--- src/rtl/mult_pkg.sv ---
// Shared definitions for the sequential arithmetic blocks: FSM state encodings.
package mult_pkg;
  typedef logic [1:0] mstate_t;
  localparam mstate_t IDLE = 2'd0;
  localparam mstate_t RUN  = 2'd1;
  localparam mstate_t DONE = 2'd2;
endpackage

--- src/rtl/seq_multiplier.sv ---
// Radix-2 shift-add multiplier, fixed WIDTH-iteration latency, signed/unsigned operands.
module seq_multiplier
  import mult_pkg::*;
#(
  parameter int WIDTH = 4,
  parameter int CNT_W = $clog2(WIDTH+1)
) (
  input  logic               clk,
  input  logic               rst,
  input  logic               start,
  input  logic               signed_mode,
  input  logic [WIDTH-1:0]   multiplier,
  input  logic [WIDTH-1:0]   multiplicand,
  output logic               busy,
  output logic               done,
  output logic [2*WIDTH-1:0] product
);

  mstate_t            state;
  logic [CNT_W-1:0]   cnt;
  logic [2*WIDTH-1:0] acc, acc_nxt, mcand;
  logic [WIDTH-1:0]   mplier;
  logic               smode;
  logic               last;
  logic               accept;

  assign busy   = (state == RUN);
  assign done   = (state == DONE);
  assign last   = (cnt == CNT_W'(WIDTH-1));
  assign accept = start && (state == IDLE || state == DONE);

  // In signed mode the multiplier MSB carries weight -2^(WIDTH-1), so that
  // partial product is subtracted; the sign-extended multiplicand handles B.
  always_comb begin
    acc_nxt = acc;
    if (mplier[0])
      acc_nxt = (smode && last) ? acc - mcand : acc + mcand;
  end

  always_ff @(posedge clk or posedge rst) begin
    if (rst) begin
      state   <= IDLE;
      cnt     <= '0;
      acc     <= '0;
      mcand   <= '0;
      mplier  <= '0;
      smode   <= 1'b0;
      product <= '0;
    end else if (accept) begin
      state  <= RUN;
      cnt    <= '0;
      acc    <= '0;
      mplier <= multiplier;
      mcand  <= {{WIDTH{signed_mode & multiplicand[WIDTH-1]}}, multiplicand};
      smode  <= signed_mode;
    end else if (state == RUN) begin
      acc    <= acc_nxt;
      mcand  <= mcand << 1;
      mplier <= mplier >> 1;
      cnt    <= cnt + 1'b1;
      if (last) begin
        state   <= DONE;
        product <= acc_nxt;
      end
    end else begin
      state <= IDLE;
    end
  end

endmodule

--- config.mk ---
export PLATFORM = asap7
export DESIGN_NAME = seq_multiplier
export DESIGN_NICKNAME = d
export VERILOG_FILES = /design/src/rtl/mult_pkg.sv /design/src/rtl/seq_multiplier.sv
export SDC_FILE = /design/constraint.sdc
export NUM_CORES = 1
export LEC_CHECK = 0
export BUFFER_PORTS_ARGS = -buffer_cell BUFx2_ASAP7_75t_R
export CAP_MARGIN = 25
export CORE_UTILIZATION = 35
export CORNER = BC
export DETAILED_ROUTE_END_ITERATION = 16
export PLACE_DENSITY_LB_ADDON = 0.15
export SETUP_SLACK_MARGIN = 30.0
export SYNTH_ARGS = -nofsm -noshare
export SYNTH_HDL_FRONTEND = slang
export SYNTH_SLANG_ARGS = --single-unit
--- constraint.sdc ---
# times in ps, capacitances in fF
create_clock -name clk -period 362 [get_ports clk]
set_input_delay 108.6 -clock clk [delete_from_list [all_inputs] [get_ports clk]]
set_output_delay 108.6 -clock clk [all_outputs]
set_load 2 [all_outputs]
==> results.cfg, run 1 <==
[outcome]
status = completed

[sta]
fin_crit_ps = 323
tightest_slew_ps = 105
finalClockSkew_ps = 3.73
max_clock_freq_mhz = 3100
hold_viol = 0
drv_slew = 0
slew_headroom_pct = 67.3
min_period_over_period_pct = 89.2
rsz0062_at_grt = no
setup_violations = 0
setup-tns-final_ps = 0

[die]
fp.dieW_um = 12.4
core_um2 = 106
die_h_um = 12.4
io_pins = 22
dieArea_um2 = 155
rows = 38
start_util_pct = 35.8

[cells_and_area]
diodes = 0
fill_cells = 586
fin_nets = 348
final_util_pct = 41.0
seqCellArea_um2 = 12.9
layout-drive-gt1-share_pct = 32.5
syn_to_final_growth_pct = 14.5
multiInputGateArea_um2 = 22.6

[cts]
post_cts_resized = 0
numCtsBuffers = 5
clk_latency_ps = 39
clkSlewWorstSetupHoldPaths_ps = 25
cts_tree = built
htreeDepth = 2
hold_buffers = 0
cts_setup_buffers = 0
cts_root_buf = BUFx2
clk_path_buf_depth = 2
clock_sinks = 34

[setup_path]
worstPathRequired_ps = 388
critical-path-slowest-cell = DFFASRHQNx1
cp_top_family = simple AND/OR/NAND/NOR gates
cp_cell_sequence = NOR2x2, AND3x1, OR2x2, XNOR2x2, FAx1, OR4x1, OA221x2, OA211x2, OR5x1, NAND2x1, AO221x2
critPathBufInv = 0
worst_setup_path_end_kind = register
worstPathArrival_ps = 349
cp_max_fo = 5
critical_path.startpoint_type = register
max_stage_delay_ps = 57
critPathKind = register to register

[global_routing]
grt_max_degree = 20
grt_pass1_vias = 2648
grt_pass1_wl_um = 1360
gr-total-overflow = 0
grt_usage_pct = 7.01

[routing]
vias_per_cell = 6.89
drc_errors = 0
dr.first_iter.drc_count = 21
wl_per_cell_um = 2.09
routed_wl_um = 857
route.antenna.remaining_nets = 0
drtPass1Iterations = 3
num_vias = 2831

[place]
io_buffers = 21
place_congestion = 0.548
hpwl_um = 639

[synth]
synth_top_area_share_pct = 33.8
yosysTopAreaCell = DFFASRHQNx1
async_flop_share_pct = 100
syn_inst = 279
ys_types = 39
synth_area_leaders = DFFASRHQNx1 (34%), XNOR2x2 (7.2%), AO32x1 (5.2%)
ys_warn_count = 1
seq_area_frac_synth_pct = 33.8
netlist_area_um2 = 38.1
ys.flop_type = DFFASRHQNx1
ys_ff_latch = 34
syn_area_per_cell_um2 = 0.137

[worst_hold_path]
hold_class = register to register

[run]
maxCapViolCount = 0
## routing by layer
layer	track usage (%)	up-vias	share of wire (%)	wire length [µm]
M2	16.4	1632	43	366
M1	-	1084	-	-
M6	0	0	0	0
M3	14.5	99	50	429
M4	1.71	16	5.6	48
M7	0	-	0	0
M5	1.44	0	1.4	12
## cell usage after synthesis (2+ instances only)
cell type / count
DFFASRHQNx1: 34
INVx1: 33
AND2x2: 20
AO21x1: 18
AO32x1: 17
XNOR2x2: 17
AND3x1: 15
NAND2x1: 13
NOR2x1: 13
BUFx2: 10
AND4x1: 8
OA21x2: 8
OR2x2: 8
OA211x2: 7
AO221x1: 6
BUFx3: 5
AOI21x1: 4
OAI22x1: 4
OR3x1: 4
AND5x1: 3
AOI211x1: 3
AOI221x1: 3
OAI21x1: 3
OR4x1: 3
AO221x2: 2
AO31x2: 2
AOI22x1: 2
OA31x2: 2
OR5x1: 2
## flip-flops by register name (all words and copies together) (netlist names)
register and flops:
cnt 3, state 2, mplier 4, acc 8, product 8, mcand 8
smode 1
## per-stage QoR
step	hold WS, ps	worst slack [ps]	area [µm²]	instances
global placement	38.4	40.1	42.8	402
global route	40.0	32.0	43.6	411
CTS	38.7	32.4	43.4	409
finish	38.5	39.2	43.6	411
detailed placement	38.6	35.9	42.8	402
floorplan	37.2	40.7	39.5	312
## worst paths after layout
check                                       start                endpoint  slack, ps  cells past startpoint
min reg2reg                product[7]$_DFFE_PP0P_  product[7]$_DFFE_PP0P_         38                      1
max in group asynchronous                     rst    mcand[6]$_DFFE_PP0P_        209                      3
min in group asynchronous                     rst   mplier[3]$_DFFE_PP0P_         88                      2
min                        product[7]$_DFFE_PP0P_  product[7]$_DFFE_PP0P_         38                      1
max reg2reg                    cnt[1]$_DFFE_PP0P_      acc[6]$_DFFE_PP0P_         39                     11
max                            cnt[1]$_DFFE_PP0P_      acc[6]$_DFFE_PP0P_         39                     11
## placed cells by master, fill, tap and decap left out, types with 4 or more instances in the layout
cell          n
AOI21x1       4
BUFx3        10
AO21x1       18
INVx1        33
XNOR2x2      17
OR3x1         4
OR2x2         8
AND3x1       15
AND4x1        8
AO32x1       17
TIEHIx1      34
OA211x2       7
DFFASRHQNx1  34
NAND2x1      13
AO221x1       6
BUFx2        26
NOR2x1       13
OA21x2        8
AND2x2       20
OAI22x1       4
## cell families after synthesis
kind of cell,after synthesis,synth area share (%)
xor+xnor,19,8.04
fa+ha+maj,1,0.536
flops,34,33.8
buf+inv,48,6.85
simple gates,92,22.5
other cells,1,0.115
compound gates,84,28.2
## final cells by class
class                   instances  share of cell area (%)
multi-input cells             196                    51.7
flip-flops and latches         34                    29.6
repair buffers                 31                    5.52
well taps                      76                    5.08
tie cells                      34                    3.41
inverters                      33                    3.31
clock buffers                   6                    1.24
clock inverters                 1                   0.167
Power of run 1 is not shown: default switching activity piles up to over one toggle a cycle in this logic, so the estimate is an artifact.
==> run 2, diff against run 1 <==
- clock period: 362 -> 410 ps (I/O delays scaled with it)
==> run 2 against run 1 <==
Net effect: global-route usage down 0.14 points; design area down 0.13%; register-to-register slack better by 25 ps; count of clock-buffer cells in the layout down 1; maximum frequency down 6.7%; flip-flop and latch count unchanged; via count up 0.53%; critical endpoint unchanged.
==> results.cfg, run 2 (synthesized netlist as in run 1, its figures left out) <==
[routing]
wl_m2_um = 365
route.antenna.remaining_nets = 0
wl_per_cell_um = 2.09
dr.first_iter.drc_count = 90
drtPass1Iterations = 4
vias_per_cell = 6.98
dr_wl_m4_um = 49
drc_errors = 0
num_vias = 2846
m3WireLength_um = 428
routed_wl_um = 853

[run]
maxCapViolCount = 0

[cells_and_area]
diodes = 0
syn_to_final_growth_pct = 14.3
layout-drive-gt1-share_pct = 31.9
final_util_pct = 40.9
reg.largest.list = acc: 8 flops, mcand: 8 flops, product: 8 flops
final_cell_mix = DFFASRHQNx1 (34), TIEHIx1 (34), INVx1 (33)
fill_cells = 549
fin_nets = 344

[global_routing]
grt_use_m2_pct = 16.4
grt_pass1_vias = 2573
grt_max_degree = 18
grt_pass1_wl_um = 1330
grt_util_m3_pct = 14.1
grt-busiest-layer = M2
use_m4_pct = 1.66
grt_usage_pct = 6.88
gr-total-overflow = 0

[setup_path]
worst_setup_path_end_kind = register
worstPathArrival_ps = 374
critical_path.startpoint_type = register
cp_cell_sequence = NOR2x2, AND3x1, OR2x2, XNOR2x2, FAx1, OR2x2, AOI221x1, OA211x2, OR5x1, NAND2x1, AO221x2
critPathKind = register to register
worst_path_most_repeated_cell = OR2x2
cp_top_family = simple AND/OR/NAND/NOR gates
critical-path-slowest-cell = DFFASRHQNx1
cp_max_fo = 10
worstPathRequired_ps = 438
max_stage_delay_ps = 61
ff2ff_setup_slack_ps = 64
critPathBufInv = 0

[sta]
rsz0062_at_grt = no
drv_slew = 0
min_period_over_period_pct = 84.4
fin_crit_ps = 346
setup-tns-final_ps = 0
hold_viol = 0
setup_violations = 0
finalClockSkew_ps = 4.20
tightest_slew_ps = 92.4
slew_headroom_pct = 71.1
max_clock_freq_mhz = 2890

[cts]
hold_buffers = 0
cts_root_buf = BUFx2
cts_tree = built
clk_path_buf_depth = 2
cts_setup_buffers = 0
numCtsBuffers = 5
post_cts_resized = 0
clkSlewWorstSetupHoldPaths_ps = 29
htreeDepth = 2
clk_latency_ps = 40
clock_sinks = 34

[die]
start_util_pct = 35.8
fp.dieW_um = 12.4
dieArea_um2 = 155
io_pins = 22
core_um2 = 106
rows = 38
die_h_um = 12.4

[worst_hold_path]
hold_class = register to register

[outcome]
status = completed

[place]
hpwl_um = 638
io_buffers = 21
place_congestion = 0.551
run 2: cell count changes in the layout (fill, tap and decap cells not counted), sizes merged:
cell / previous run / this run
INV: 34 / 36
BUF: 37 / 32
run 2: path summary, 6_finish.rpt:
path | from | end | cells past startpoint
worst max register to register | cnt[0]$_DFFE_PP0P_ | acc[6]$_DFFE_PP0P_ | 11
worst min-delay path | product[7]$_DFFE_PP0P_ | product[7]$_DFFE_PP0P_ | 1
max in group asynchronous | rst | mcand[4]$_DFFE_PP0P_ | 3
worst max-delay path | cnt[0]$_DFFE_PP0P_ | acc[6]$_DFFE_PP0P_ | 11
min in group asynchronous | rst | mplier[2]$_DFFE_PP0P_ | 3
worst min register to register | product[7]$_DFFE_PP0P_ | product[7]$_DFFE_PP0P_ | 1
run 2: final cells by class:
type,count,area [µm²],share of cell area [%]
clock buffers,5,0.365,0.837
clock inverters,3,0.248,0.569
inverters,33,1.44,3.31
multi-input cells,196,22.6,51.8
flip-flops and latches,34,12.9,29.6
well taps,76,2.22,5.09
tie cells,34,1.49,3.41
repair buffers,27,2.35,5.39
run 2: metrics by stage:
stage,hold WS (ps),cell area (µm²),instances,setup WS [ps]
floorplan,37.2,39.5,312,88.7
global placement,38.5,42.5,398,75.8
detailed placement,39.0,42.9,400,71.8
CTS,38.9,43.6,408,64.9
global route,40.0,43.6,408,55.2
finish,38.6,43.6,408,63.9
run 2: metal layers:
layer  vias up  share of wire (%)
M7           -                  0
M6           0                  0
M5           0                1.2
M4          16                5.7
M3         119                 50
M2        1633                 43
M1        1078                  -
Power of run 2 is left out for the same reason.
